**src/rtl/multicycle_ctrl_pkg.sv**
```systemverilog
// Shared definitions for the multicycle controller: state encoding, opcode
// values and the select/operation codes driven onto the datapath.
package multicycle_ctrl_pkg;

  typedef enum logic [3:0] {
    S_IDLE   = 4'd0,
    S_FETCH  = 4'd1,
    S_DECODE = 4'd2,
    S_EXEC_R = 4'd3,
    S_EXEC_I = 4'd4,
    S_ADDR   = 4'd5,
    S_MEM_RD = 4'd6,
    S_MEM_WR = 4'd7,
    S_WB_ALU = 4'd8,
    S_WB_MEM = 4'd9,
    S_BRANCH = 4'd10,
    S_JUMP   = 4'd11,
    S_HALT   = 4'd12
  } state_e;

  localparam logic [5:0] OP_RTYPE = 6'h00;
  localparam logic [5:0] OP_ITYPE = 6'h01;
  localparam logic [5:0] OP_LW    = 6'h02;
  localparam logic [5:0] OP_SW    = 6'h03;
  localparam logic [5:0] OP_BEQ   = 6'h04;
  localparam logic [5:0] OP_J     = 6'h05;
  localparam logic [5:0] OP_HALT  = 6'h3F;

  localparam logic [1:0] ALU_ADD   = 2'b00;
  localparam logic [1:0] ALU_SUB   = 2'b01;
  localparam logic [1:0] ALU_FUNCT = 2'b10;

  localparam logic [1:0] SRCB_REG     = 2'b00;
  localparam logic [1:0] SRCB_FOUR    = 2'b01;
  localparam logic [1:0] SRCB_IMM     = 2'b10;
  localparam logic [1:0] SRCB_IMM_SH2 = 2'b11;

  localparam logic [1:0] PC_ALU    = 2'b00;
  localparam logic [1:0] PC_ALUOUT = 2'b01;
  localparam logic [1:0] PC_JUMP   = 2'b10;

  function automatic logic op_is_legal(input logic [5:0] op);
    return (op == OP_RTYPE) || (op == OP_ITYPE) || (op == OP_LW) ||
           (op == OP_SW) || (op == OP_BEQ) || (op == OP_J) || (op == OP_HALT);
  endfunction

endpackage

```
**src/rtl/ctrl_decode.sv**
```systemverilog
// State-to-strobe decode for the multicycle controller. Purely combinational;
// a few strobes are qualified by mem_ready/zero within their state.
module ctrl_decode
  import multicycle_ctrl_pkg::*;
(
  input  state_e      state,
  input  logic [5:0]  opcode,
  input  logic        zero,
  input  logic        mem_ready,
  input  logic        rtype,
  output logic        mem_req,
  output logic        mem_we,
  output logic        pc_write,
  output logic        ir_write,
  output logic        mdr_write,
  output logic        reg_write,
  output logic        reg_dst,
  output logic        alu_src_a,
  output logic        wb_sel,
  output logic        illegal,
  output logic        halted,
  output logic [1:0]  alu_src_b,
  output logic [1:0]  pc_src,
  output logic [1:0]  alu_op
);

  always_comb begin
    mem_req   = 1'b0;
    mem_we    = 1'b0;
    pc_write  = 1'b0;
    ir_write  = 1'b0;
    mdr_write = 1'b0;
    reg_write = 1'b0;
    reg_dst   = 1'b0;
    alu_src_a = 1'b0;
    wb_sel    = 1'b0;
    illegal   = 1'b0;
    halted    = 1'b0;
    alu_src_b = SRCB_REG;
    pc_src    = PC_ALU;
    alu_op    = ALU_ADD;
    case (state)
      S_FETCH: begin
        mem_req   = 1'b1;
        alu_src_b = SRCB_FOUR;
        pc_write  = mem_ready;
        ir_write  = mem_ready;
      end
      // ALUOut captures the branch target while the opcode is examined.
      S_DECODE: begin
        alu_src_b = SRCB_IMM_SH2;
        illegal   = !op_is_legal(opcode);
      end
      S_EXEC_R: begin
        alu_src_a = 1'b1;
        alu_op    = ALU_FUNCT;
      end
      S_EXEC_I, S_ADDR: begin
        alu_src_a = 1'b1;
        alu_src_b = SRCB_IMM;
      end
      S_MEM_RD: begin
        mem_req   = 1'b1;
        mdr_write = mem_ready;
      end
      S_MEM_WR: begin
        mem_req = 1'b1;
        mem_we  = 1'b1;
      end
      S_WB_ALU: begin
        reg_write = 1'b1;
        reg_dst   = rtype;
      end
      S_WB_MEM: begin
        reg_write = 1'b1;
        wb_sel    = 1'b1;
      end
      S_BRANCH: begin
        alu_src_a = 1'b1;
        alu_op    = ALU_SUB;
        pc_src    = PC_ALUOUT;
        pc_write  = zero;
      end
      S_JUMP: begin
        pc_src   = PC_JUMP;
        pc_write = 1'b1;
      end
      S_HALT: halted = 1'b1;
      default: ;
    endcase
  end

endmodule

```
**src/rtl/multicycle_ctrl.sv**
```systemverilog
// Multicycle processor control FSM: sequences fetch/decode/execute/memory/
// writeback and counts retired instructions.
module multicycle_ctrl
  import multicycle_ctrl_pkg::*;
(
  input  logic        clk,
  input  logic        rst_n,
  input  logic [5:0]  opcode,
  input  logic        zero,
  input  logic        mem_ready,
  output logic        mem_req,
  output logic        mem_we,
  output logic        pc_write,
  output logic        ir_write,
  output logic        mdr_write,
  output logic        reg_write,
  output logic        reg_dst,
  output logic        alu_src_a,
  output logic        wb_sel,
  output logic        illegal,
  output logic        halted,
  output logic [1:0]  alu_src_b,
  output logic [1:0]  pc_src,
  output logic [1:0]  alu_op,
  output logic [31:0] retired
);

  state_e      state_q, state_d;
  logic [31:0] retired_q, retired_d;
  logic        rtype_q, rtype_d;

  always_ff @(posedge clk or negedge rst_n) begin
    if (!rst_n) begin
      state_q   <= S_IDLE;
      retired_q <= '0;
      rtype_q   <= 1'b0;
    end else begin
      state_q   <= state_d;
      retired_q <= retired_d;
      rtype_q   <= rtype_d;
    end
  end

  always_comb begin
    state_d = state_q;
    rtype_d = rtype_q;
    case (state_q)
      S_IDLE:  state_d = S_FETCH;
      S_FETCH: if (mem_ready) state_d = S_DECODE;
      // rtype remembers R vs I so WB_ALU can pick the destination field.
      S_DECODE: begin
        rtype_d = (opcode == OP_RTYPE);
        case (opcode)
          OP_RTYPE:      state_d = S_EXEC_R;
          OP_ITYPE:      state_d = S_EXEC_I;
          OP_LW, OP_SW:  state_d = S_ADDR;
          OP_BEQ:        state_d = S_BRANCH;
          OP_J:          state_d = S_JUMP;
          OP_HALT:       state_d = S_HALT;
          default:       state_d = S_FETCH;
        endcase
      end
      S_EXEC_R, S_EXEC_I: state_d = S_WB_ALU;
      S_ADDR:   state_d = (opcode == OP_SW) ? S_MEM_WR : S_MEM_RD;
      S_MEM_RD: if (mem_ready) state_d = S_WB_MEM;
      S_MEM_WR: if (mem_ready) state_d = S_FETCH;
      S_WB_ALU, S_WB_MEM, S_BRANCH, S_JUMP: state_d = S_FETCH;
      S_HALT:   state_d = S_HALT;
      default:  state_d = S_IDLE;
    endcase
  end

  // An instruction retires whenever control returns to FETCH, except the
  // very first fetch after reset and cycles spent waiting inside FETCH.
  always_comb begin
    retired_d = retired_q;
    if ((state_d == S_FETCH) && (state_q != S_FETCH) && (state_q != S_IDLE))
      retired_d = retired_q + 32'd1;
  end

  assign retired = retired_q;

  ctrl_decode u_decode (
    .state     (state_q),
    .opcode    (opcode),
    .zero      (zero),
    .mem_ready (mem_ready),
    .rtype     (rtype_q),
    .mem_req   (mem_req),
    .mem_we    (mem_we),
    .pc_write  (pc_write),
    .ir_write  (ir_write),
    .mdr_write (mdr_write),
    .reg_write (reg_write),
    .reg_dst   (reg_dst),
    .alu_src_a (alu_src_a),
    .wb_sel    (wb_sel),
    .illegal   (illegal),
    .halted    (halted),
    .alu_src_b (alu_src_b),
    .pc_src    (pc_src),
    .alu_op    (alu_op)
  );

endmodule

```
**config.mk**
```make
export PLATFORM = ihp-sg13g2
export DESIGN_NAME = multicycle_ctrl
export DESIGN_NICKNAME = d
export VERILOG_FILES = /design/src/rtl/multicycle_ctrl_pkg.sv /design/src/rtl/ctrl_decode.sv /design/src/rtl/multicycle_ctrl.sv
export SDC_FILE = /design/constraint.sdc
export NUM_CORES = 1
export LEC_CHECK = 0
export BUFFER_PORTS_ARGS = -buffer_cell sg13g2_buf_2
export CAP_MARGIN = 20
export CORE_MARGIN = 17
export CORE_UTILIZATION = 58
export DETAILED_ROUTE_END_ITERATION = 8
export PLACE_DENSITY = 0.87
export SYNTH_ARGS = -nofsm -noshare
export SYNTH_HDL_FRONTEND = slang
export SYNTH_SLANG_ARGS = --single-unit
```
**constraint.sdc**
```tcl
create_clock -name clk -period 3.2 [get_ports clk]
set_input_delay 0.32 -clock clk [delete_from_list [all_inputs] [get_ports clk]]
set_output_delay 0.32 -clock clk [all_outputs]
set_load 0.05 [all_outputs]
```
**ihp-sg13g2_excerpts/config.mk**
```make
# Excerpt of ihp-sg13g2/config.mk
# The design's config.mk overrides what is set with ?=.
export DONT_USE_CELLS += \
sg13g2_lgcp_1 \
sg13g2_sighold \
sg13g2_slgcp_1 \
sg13g2_dfrbp_2
export CORE_MARGIN ?= 17.5
export PLACE_DENSITY ?= 0.65
export MIN_ROUTING_LAYER    ?= Metal2
export MAX_ROUTING_LAYER    ?= Metal5
```
**ihp-sg13g2_excerpts/tech.lef**
```lef
# Excerpt of ihp-sg13g2/lef/sg13g2_tech.lef
LAYER Metal1
  TYPE ROUTING ;
  DIRECTION HORIZONTAL ;
  PITCH 0.42 ;
  WIDTH 0.16 ;
END Metal1
LAYER Metal2
  TYPE ROUTING ;
  DIRECTION VERTICAL ;
  PITCH 0.48 ;
  WIDTH 0.20 ;
END Metal2
LAYER Metal3
  TYPE ROUTING ;
  DIRECTION HORIZONTAL ;
  PITCH 0.42 ;
  WIDTH 0.20 ;
END Metal3
LAYER Metal4
  TYPE ROUTING ;
  DIRECTION VERTICAL ;
  PITCH 0.48 ;
  WIDTH 0.20 ;
END Metal4
LAYER Metal5
  TYPE ROUTING ;
  DIRECTION HORIZONTAL ;
  PITCH 0.42 ;
  WIDTH 0.20 ;
END Metal5
# Excerpt of ihp-sg13g2/lef/sg13g2_stdcell.lef
SITE CoreSite
  CLASS CORE ;
  SIZE 0.48 BY 3.78 ;
END CoreSite
```
**ihp-sg13g2_excerpts/setRC.tcl**
```tcl
# Excerpt of ihp-sg13g2/setRC.tcl
# kohm/um and pF/um, for estimates until the routed wires are extracted.
set_layer_rc -layer Metal2 -resistance 2.53519E-03 -capacitance 1.69121E-04
set_layer_rc -layer Metal3 -resistance 1.54329E-03 -capacitance 1.82832E-04
set_layer_rc -layer Metal4 -resistance 6.31424E-04 -capacitance 1.66454E-04
set_layer_rc -layer Metal5 -resistance 6.84051E-04 -capacitance 8.57431E-05
set_wire_rc -signal -resistance 2.07259E-03 -capacitance 1.73072E-04
set_wire_rc -clock -resistance 2.48603E-03 -capacitance 1.44812E-04
```
**ihp-sg13g2_excerpts/cells.lib**
```liberty
/* Excerpt of the cell library that the flow read, with its values unchanged. Cells: for some kinds
   of gate, the type with the most total area after synthesis. Some cells of the worst setup path
   after layout are included. Delay tables are given for some arcs of that path. Where several
   tables fit an arc's edges, the slowest sets its delay; tables that set no delay on this path are
   left out. Everything else is left out. */
/* ihp-sg13g2/lib/sg13g2_stdcell_typ_1p20V_25C.lib */
library (sg13g2_stdcell_typ_1p20V_25C) {
  delay_model : table_lookup;
  capacitive_load_unit (1,pf);
  leakage_power_unit : "1pW";
  time_unit : "1ns";
  voltage_unit : "1V";
  input_threshold_pct_fall : 50;
  input_threshold_pct_rise : 50;
  nom_temperature : 25;
  nom_voltage : 1.2;
  output_threshold_pct_fall : 50;
  output_threshold_pct_rise : 50;
  slew_lower_threshold_pct_fall : 20;
  slew_lower_threshold_pct_rise : 20;
  slew_upper_threshold_pct_fall : 80;
  slew_upper_threshold_pct_rise : 80;
  operating_conditions (sg13g2_stdcell_typ_1p20V_25C) {
    process : 1;
    temperature : 25;
    voltage : 1.2;
  }
  lu_table_template (TIMING_DELAY_7x7ds1) {
    variable_1 : input_net_transition;
    variable_2 : total_output_net_capacitance;
  }
  cell (sg13g2_and2_1) {
    area : 9.072;
    cell_leakage_power : 137.61;
    pin (X) {
      direction : "output";
      function : "(A*B)";
      max_capacitance : 0.3;
    }
    pin (A) {
      direction : "input";
      capacitance : 0.00254256;
    }
    pin (B) {
      direction : "input";
      capacitance : 0.00253612;
    }
  }
  cell (sg13g2_buf_8) {
    area : 23.5872;
    cell_leakage_power : 692.69;
    pin (X) {
      direction : "output";
      function : "A";
      max_capacitance : 2.4;
    }
    pin (A) {
      direction : "input";
      capacitance : 0.00856578;
    }
  }
  cell (sg13g2_dfrbpq_1) {
    area : 48.9888;
    cell_leakage_power : 510.516;
    pin (Q) {
      direction : "output";
      function : "IQ";
      max_capacitance : 0.3;
      timing () {
        related_pin : "CLK";
        timing_sense : non_unate;
        timing_type : rising_edge;
        cell_rise (TIMING_DELAY_7x7ds1) {
          index_1 ("0.0186, 0.0966, 0.174, 0.3294, 0.6408, 1.263, 2.5074");
          index_2 ("0.001, 0.0234, 0.039, 0.0648, 0.108, 0.18, 0.3");
          values ( \
            "0.156312, 0.221556, 0.264872, 0.336742, 0.456284, 0.655461, 0.98727", \
            "0.193883, 0.259702, 0.303134, 0.374646, 0.494267, 0.693571, 1.02603", \
            "0.219552, 0.28525, 0.328671, 0.400172, 0.519756, 0.718981, 1.05283", \
            "0.258003, 0.323679, 0.367198, 0.438686, 0.558207, 0.75734, 1.0894", \
            "0.313349, 0.378983, 0.422406, 0.494019, 0.613563, 0.812697, 1.14462", \
            "0.389671, 0.455303, 0.498808, 0.570266, 0.689911, 0.889149, 1.22102", \
            "0.492522, 0.55849, 0.601935, 0.673454, 0.793027, 0.992345, 1.32417" \
          );
        }
      }
    }
    pin (CLK) {
      direction : "input";
      capacitance : 0.00276968;
    }
    pin (D) {
      direction : "input";
      capacitance : 0.00141962;
    }
    pin (RESET_B) {
      direction : "input";
      capacitance : 0.00508666;
    }
    ff (IQ,IQN) {
      clear : "RESET_B'";
      clocked_on : "CLK";
      next_state : "D";
    }
  }
  cell (sg13g2_nand2b_2) {
    area : 14.5152;
    pin (Y) {
      direction : "output";
      function : "!(!A_N*B)";
      max_capacitance : 0.6;
      timing () {
        related_pin : "B";
        timing_sense : negative_unate;
        timing_type : combinational;
        cell_fall (TIMING_DELAY_7x7ds1) {
          index_1 ("0.0186, 0.0966, 0.174, 0.3294, 0.6408, 1.263, 2.5074");
          index_2 ("0.001, 0.0468, 0.078, 0.1296, 0.216, 0.36, 0.6");
          values ( \
            "0.0274965, 0.129096, 0.195818, 0.305778, 0.489816, 0.795967, 1.30659", \
            "0.0485484, 0.170376, 0.237851, 0.348011, 0.532262, 0.838785, 1.34963", \
            "0.0602434, 0.206255, 0.277839, 0.389677, 0.573805, 0.880281, 1.39175", \
            "0.0761152, 0.262702, 0.346226, 0.467526, 0.655995, 0.963397, 1.47363", \
            "0.099079, 0.347005, 0.453088, 0.598841, 0.810331, 1.13004, 1.64208", \
            "0.131598, 0.468002, 0.607383, 0.796731, 1.05601, 1.42521, 1.97253", \
            "0.178514, 0.631787, 0.824381, 1.07649, 1.41881, 1.88333, 2.53376" \
          );
        }
      }
    }
    pin (A_N) {
      direction : "input";
      capacitance : 0.00219968;
    }
    pin (B) {
      direction : "input";
      capacitance : 0.00561566;
    }
  }
  cell (sg13g2_nand4_1) {
    area : 10.8864;
    cell_leakage_power : 91.5718;
    pin (Y) {
      direction : "output";
      function : "!(A*B*C*D)";
      max_capacitance : 0.3;
    }
    pin (A) {
      direction : "input";
      capacitance : 0.00287103;
    }
    pin (B) {
      direction : "input";
      capacitance : 0.00301034;
    }
    pin (C) {
      direction : "input";
      capacitance : 0.00302907;
    }
    pin (D) {
      direction : "input";
      capacitance : 0.00299934;
    }
  }
  cell (sg13g2_xnor2_1) {
    area : 14.5152;
    cell_leakage_power : 194.767;
    pin (Y) {
      direction : "output";
      function : "!(A^B)";
      max_capacitance : 0.3;
      timing () {
        related_pin : "B";
        timing_sense : positive_unate;
        timing_type : combinational;
        when : "A";
        cell_fall (TIMING_DELAY_7x7ds1) {
          index_1 ("0.0186, 0.0966, 0.174, 0.3294, 0.6408, 1.263, 2.5074");
          index_2 ("0.001, 0.0234, 0.039, 0.0648, 0.108, 0.18, 0.3");
          values ( \
            "0.0719399, 0.16319, 0.226812, 0.332832, 0.510714, 0.807499, 1.30246", \
            "0.103958, 0.197621, 0.261463, 0.36738, 0.544958, 0.841922, 1.3369", \
            "0.124748, 0.219568, 0.283388, 0.389361, 0.566959, 0.863857, 1.35867", \
            "0.154555, 0.252014, 0.315671, 0.421833, 0.598694, 0.895938, 1.39053", \
            "0.19492, 0.296388, 0.360298, 0.466335, 0.643191, 0.939194, 1.43381", \
            "0.244924, 0.354675, 0.419307, 0.524735, 0.701758, 0.997893, 1.49123", \
            "0.304219, 0.432399, 0.497355, 0.60497, 0.782212, 1.07803, 1.5721" \
          );
        }
      }
    }
    pin (A) {
      direction : "input";
      capacitance : 0.00562179;
    }
    pin (B) {
      direction : "input";
      capacitance : 0.00508831;
    }
  }
}
```
### After elaboration in Yosys (flattened, before gate mapping)

Cells that the tools add are included.

| word-level totals | value |
|---|---|
| register bits after elaboration | 37 |
| latch bits | 0 |
| bits in writable memories | 0 |
| memory bits (read-only) | 0 |
| input bits | 10 |
| output and inout port bits | 49 |
| logic and storage cells | 63 |
| memories | 0 |

| operators by class | value |
|---|---|
| add/subtract/negate cells | 1 |
| multiply operators | 0 |
| divide/modulo/power cells | 0 |
| magnitude comparators | 0 |
| equality and inequality tests | 20 |
| shifts and indexed selects | 0 |
| muxes and demuxes | 20 |
| bitwise operators | 0 |
| reduce and logical (&&, ||, !) cells | 19 |

Operator list:

| operator | number |
|---|---|
| adder 32 x 1 -> 32 bit (second input constant) | 1 |
| one-hot mux 4 bit (8 select lines) | 1 |
| one-hot mux 4 bit (6 select lines) | 1 |
| equality test 4 bit (second input constant) | 5 |
| equality test 4 x 3 -> 1 bit (second input constant) | 4 |
| equality test 6 x 2 -> 1 bit (second input constant) | 2 |
| equality test 6 x 3 -> 1 bit (second input constant) | 2 |
| 2-to-1 mux 4 bit | 3 |
| 2-to-1 mux 1 bit | 11 |
| equality test 4 x 1 -> 1 bit (second input constant) | 2 |
| equality test 4 x 2 -> 1 bit (second input constant) | 2 |
| one-hot mux 2 bit (2 select lines) | 2 |
| OR reduction 2 bit | 4 |
| equality test 6 x 1 -> 1 bit (second input constant) | 1 |
| equality test 6 bit (second input constant) | 1 |
| logical NOT 6 bit | 1 |
| logical OR 1 bit | 6 |
| one-hot mux 2 bit (3 select lines) | 1 |
| OR reduction 5 bit | 1 |
| logical NOT 4 bit | 1 |
| != test 4 x 1 -> 1 bit (second input constant) | 1 |
| nonzero test 4 bit | 1 |
| OR reduction 4 bit | 1 |
| one-hot mux 1 bit (3 select lines) | 1 |
| 3 further kinds | 4 |

### Depth between registers and ports, before layout

| logic depth | value |
|---|---|
| word-level depth | 9 |
| depth in mapped cells | 9 |
| gate-level depth less buffers | 6 |

### By module

Synthesis repeated with hierarchy kept, for this count alone.

| second synthesis, totals | value |
|---|---|
| cells, all modules | 261 |
| area total of the unflattened synthesis | 4115.0 um2 |

By module, submodules not included:

| module | times used | cells each | area each (um2) | sequential area each (um2) |
|---|---|---|---|---|
| multicycle_ctrl | 1 | 217 | 3672.3 | 1812.6 |
| ctrl_decode | 1 | 44 | 442.7 | 0.0 |

### Worst setup path before layout

OpenSTA, ideal clock, no wires.

| timing | value |
|---|---|
| path type | register to output |
| start point | register state_q[1] |
| end point | output port pc_write |
| arrival | 1.287 ns |
| data required time | 2.880 ns |
| setup slack | 1.593 ns |
| cell stages (with the launch flop) | 6 |
| path buffers | 1 |
| cell sequence | dfrbpq_1 > buf_2 > inv_1 > nand2_1 > nor3_1 > nand2b_1 |

| between the ends | value |
|---|---|
| cells in the longest elaborated chain, start to end | 2 |
| elaborated cells between the ends (all ways) | 4 |
| those cells by class | 3 x eq/ne; 1 x mux |

Ends and longest elaborated chain:

| what | line | text |
|---|---|---|
| start, declared | multicycle_ctrl.sv:28 | `state_e state_q, state_d;` |
| start signal, assigned | multicycle_ctrl.sv:38 | `state_q <= state_d;` |
| equality test 4 bit or equality test 4 x 1 -> 1 bit (tied branches) | ctrl_decode.sv:42 | `case (state)` |
| one-hot mux 1 bit (3 select lines) * | ctrl_decode.sv:42 |  |
| end, declared | multicycle_ctrl.sv:13 | `output logic pc_write,` |

Mark *: on every way between the ends. The rest lies on a longest branch, timed or not.

### Worst setup path after layout

| timing | value |
|---|---|
| start point | register state_q[1] |
| end point | register retired_q[19], in the netlist retired[19] |

| between the ends | value |
|---|---|
| cells in the longest elaborated chain, start to end | 6 |
| elaborated cells between the ends (all ways) | 24 |
| those cells by class | 14 x eq/ne; 4 x mux; 6 x reduce/logical |

Ends and longest elaborated chain:

| what | line | text |
|---|---|---|
| equality test 4 bit (tied with other cells) | multicycle_ctrl.sv:47 | `case (state_q)` |
| OR reduction 5 bit (no line) or OR reduction 2 bit (tied branches) | -- |  |
| one-hot mux 4 bit (8 select lines) | multicycle_ctrl.sv:47 |  |
| equality test 4 x 1 -> 1 bit | multicycle_ctrl.sv:77 | `if ((state_d == S_FETCH) && (state_q != S_FETCH) && (state_q != S_IDLE))` |
| logical AND 1 bit | multicycle_ctrl.sv:77 |  |
| logical AND 1 bit * | multicycle_ctrl.sv:77 |  |
| end signal, assigned | multicycle_ctrl.sv:39 | `retired_q <= retired_d;` |
| end, declared | multicycle_ctrl.sv:29 | `logic [31:0] retired_q, retired_d;` |

Marked as above.
A chain may end at the register's enable or synchronous reset.

### Cells and area after synthesis, for the excerpt's cell types

Cells by type:

| cell | number | total area (um2) |
|---|---|---|
| dfrbpq_1 | 37 | 1812.6 |
| xnor2_1 | 33 | 479.0 |
| nand4_1 | 24 | 261.3 |
| and2_1 | 17 | 154.2 |
| buf_8 | 5 | 117.9 |
| nand2b_2 | 1 | 14.5 |
| other types (26) | 108 | 1016.0 |
| total | 225 | 3855.5 |

### Worst setup path after layout, arc by arc

Extracted parasitics: loads include the wires, and delays are computed at the effective capacitance, not at the whole load.

| launch | value |
|---|---|
| path type | register to register |
| clock arrival at the launching flip-flop | 0.2234 ns |

Arcs:

| cell | arc | transitions | input wire delay (ns) | input slew (ns) | fanout | output load (pF) | cell delay (ns) |
|---|---|---|---|---|---|---|---|
| dfrbpq_1 | CLK -> Q | rise -> rise | 0.0000 | 0.0419 | 7 | 0.0252 | 0.2379 |
| buf_1 | A -> X | rise -> rise | 0.0002 | 0.1082 | 8 | 0.0348 | 0.1842 |
| nand2b_2 | B -> Y | rise -> fall | 0.0000 | 0.1473 | 6 | 0.0315 | 0.1476 |
| nor2_2 | A -> Y | fall -> rise | 0.0005 | 0.1251 | 5 | 0.0196 | 0.1323 |
| nand3_1 | B -> Y | rise -> fall | 0.0002 | 0.1050 | 2 | 0.0085 | 0.1296 |
| a221oi_1 | A2 -> Y | fall -> rise | 0.0001 | 0.0973 | 5 | 0.0183 | 0.3044 |
| buf_1 | A -> X | rise -> rise | 0.0003 | 0.2849 | 8 | 0.0348 | 0.2248 |
| buf_1 | A -> X | rise -> rise | 0.0007 | 0.1482 | 8 | 0.0332 | 0.1907 |
| nand4_1 | B -> Y | rise -> fall | 0.0003 | 0.1412 | 1 | 0.0072 | 0.1607 |
| xnor2_1 | B -> Y | fall -> fall | 0.0000 | 0.1251 | 1 | 0.0042 | 0.1251 |

| at the end point | value |
|---|---|
| arrival | 2.0632 ns |
| data required time | 3.3020 ns |
| setup slack | 1.2388 ns |

==> results.yml <==
synthesis:
  yosysMostFrequentCell: "dfrbpq_1"
  synthTopCellsByArea: "dfrbpq_1, xnor2_1, nand4_1, and2_1, buf_8"
  ys_seq_elements: 37
  synth_area_sq_um: 3860
  synth_common_cells: "dfrbpq_1, xnor2_1, nand4_1"
  synth-main-ff-cell: "dfrbpq_1"
  syn_inst: 225
  yosys_warnings: 1
  avgSynthCellArea_sq_um: 17.1
  synth_nets: 235
  yosys.area.top_type: "dfrbpq_1"
  synth_top_area_share_pct: 47.0
  ys_seq_area_share_pct: 47.0
  ys_types: 32
outcome:
  outcome: "complete, no violations"
die:
  fp-row-count: 21
  io_pins: 59
  core_sq_um: 6440
  die_area_sq_um: 13300
  die_w_um: 116
  die_h_um: 116
  tap_cells: 0
  start_util_pct: 59.9
detailed_routing:
  routed_via_density: 5.81
  final_antenna_net_count: 0
  post-route-drc-count: 0
  drt_first_iter_violations: 89
  wl_per_cell_um: 22.4
  wl_mm: 6.67
  vias: 1732
  drt-pass1-iter-count: 4
power_and_ir_drop:
  cellLeakagePower_uw: 0.142
  p_per_area_nw_per_um2: 344
  ir_drop_uv: 3850
  total_power_uw: 1530
hold_path:
  hold_end: "retired[31]$_DFFE_PN0P_"
  hold_start: "retired[31]$_DFFE_PN0P_"
  whs_path_depth: 1
  hold_path.class: "flip-flop to flip-flop"
global_routing:
  grt_max_degree: 9
  top_usage_layer: "Metal2"
  antenna_found_initial: 0
  grtUsageTotal_pct: 7.17
  grt_overflow: 0
  grtUsagemetal3_pct: 9.80
  use_metal2_pct: 20.3
  grt_pass1_vias: 1769
  grt_pass1_wl_mm: 11.0
  metal4_usage_pct: 0
timing:
  setup-tns-final_ns: 0
  max_freq_ghz: 0.510
  relSlewSlack_pct: 88.6
  setup_viol: 0
  finalMaxSlewViolations: 0
  drv_fanout: 0
  finClkSkew_ns: 0.00485
  period_needed_ns: 1.96
  final-hold-violation-count: 0
  grt_setup_unrepaired: "false"
  fin_crit_sh_pct: 61.3
  tightestPinTransition_ns: 0.285
clock_tree:
  clock-sinks: 37
  cts_setup_buffers: 0
  post_cts_resized: 0
  htreeDepth: 3
  cts_tree: "done"
  cts_root_buffer: "buf_4"
  path_clk_slew_ns: 0.04
  clock_latency_ns: 0.22
  hold_buffers: 0
  cts-buffers-inserted: 9
  cts.path.max_buffers: 2
worst_setup_path:
  worstSetupPathType: "flip-flop to flip-flop"
  start_kind: "flip-flop"
  worstSetupEndpointType: "flip-flop"
  cp_data_arrival_time_ns: 2.06
  required_ns: 3.30
  reg2reg_from: "state_q[1]$_DFF_PN0_"
  r2r_slack_ns: 1.24
  rr_endpoint: "retired[19]$_DFFE_PN0P_"
  reg2regPathDepth: 9
  cp_max_fo: 8
run:
  cap_violations: 0
layout:
  final_nets: 307
  diodes: 0
  postLayoutCellArea_sq_um: 4450
  area_delta_synth_final_pct: 15.5
  drive_above_1_share_pct: 24.2
place:
  hpwlAfterDp_mm: 5.38
  gp_congestion: 0.479
  io_buffers: 58
  placedInstanceArea_sq_um: 4310
layout make-up:
cell class	count	area, sq um
clock inverters	3	16.3
multi-input cells	168	1810
fillers	347	1980
repair buffers	77	664
inverters	4	21.8
flip-flops and latches	37	1810
clock buffers	9	131
worst max path at each step:
stage                              start                 endpoint  slack (ns)  depth (start not counted)
finish              state_q[1]$_DFF_PN0_  retired[19]$_DFFE_PN0P_        1.24                          9
global route        state_q[1]$_DFF_PN0_  retired[17]$_DFFE_PN0P_        1.07                          9
CTS                 state_q[1]$_DFF_PN0_   retired[3]$_DFFE_PN0P_        1.25                          9
detailed placement             opcode[5]   retired[3]$_DFFE_PN0P_        1.26                          9
global placement               opcode[5]   retired[5]$_DFFE_PN0P_        1.31                          9
floorplan           state_q[1]$_DFF_PN0_                 pc_write        1.59                          5
through the flow:
step	utilization (%)	setup WS [ns]	hold slack, ns	std cells
final	69.2	1.24	0.285	298
after global routing	69.2	1.07	0.271	298
after CTS	69.2	1.25	0.284	298
after detailed placement	66.9	1.26	0.285	286
after global placement	66.9	1.31	0.270	286
after floorplan	-	1.59	0.280	225
layer usage:
| layer | vias up | wire length (um) |
|---|---|---|
| Metal5 | - | 0 |
| Metal1 | 953 | - |
| Metal3 | 4 | 2650 |
| Metal2 | 775 | 3990 |
| Metal4 | 0 | 23 |
logic make-up (layout without fill, tap and decap cells):
logic type                after synthesis  after routing  synth area share (%)
AOI/OAI and AO/OA                      16             16                  4.33
xor gates and xnor gates               34             34                  12.8
buffers and inverters                  20             93                  6.07
DFF                                    37             37                  47.0
muxes                                   1              1                 0.471
and+or+nand+nor                       117            117                  29.3
registers in the layout, summed over array words and instances (netlist names):
register	count
retired	32
rtype_q	1
state_q	4
placed cells by master (no fill, tap or decap):
cell	count
and2_1	17
nor4_1	4
a21o_1	2
and3_1	4
a221oi_1	1
nor2_1	14
and3_2	1
nand2b_1	8
or2_1	6
inv_1	7
xnor2_1	33
buf_4	9
buf_1	19
xor2_1	1
a22oi_1	2
nand3_1	10
a21oi_1	6
nand2_1	12
nand4_1	24
and4_1	5
nor3_1	6
buf_2	58
nor2b_1	2
or4_1	1
a21oi_2	1
mux2_1	1
nor2_2	1
dfrbpq_1	37
and4_2	1
o21ai_1	4
nand2b_2	1
critical path, stage by stage, from the launching register on:
cell      delay, ns
dfrbpq_1       0.24
buf_1          0.18
nand2b_2       0.15
nor2_2         0.13
nand3_1        0.13
a221oi_1       0.30
buf_1          0.22
buf_1          0.19
nand4_1        0.16
xnor2_1        0.13
report_power, final:
group	internal [uW]	total, uW	switching [uW]
Combinational	182	579	397
Clock	106	207	101
Sequential	708	745	37.6
Note: power is estimated with default switching activity, not from simulation.
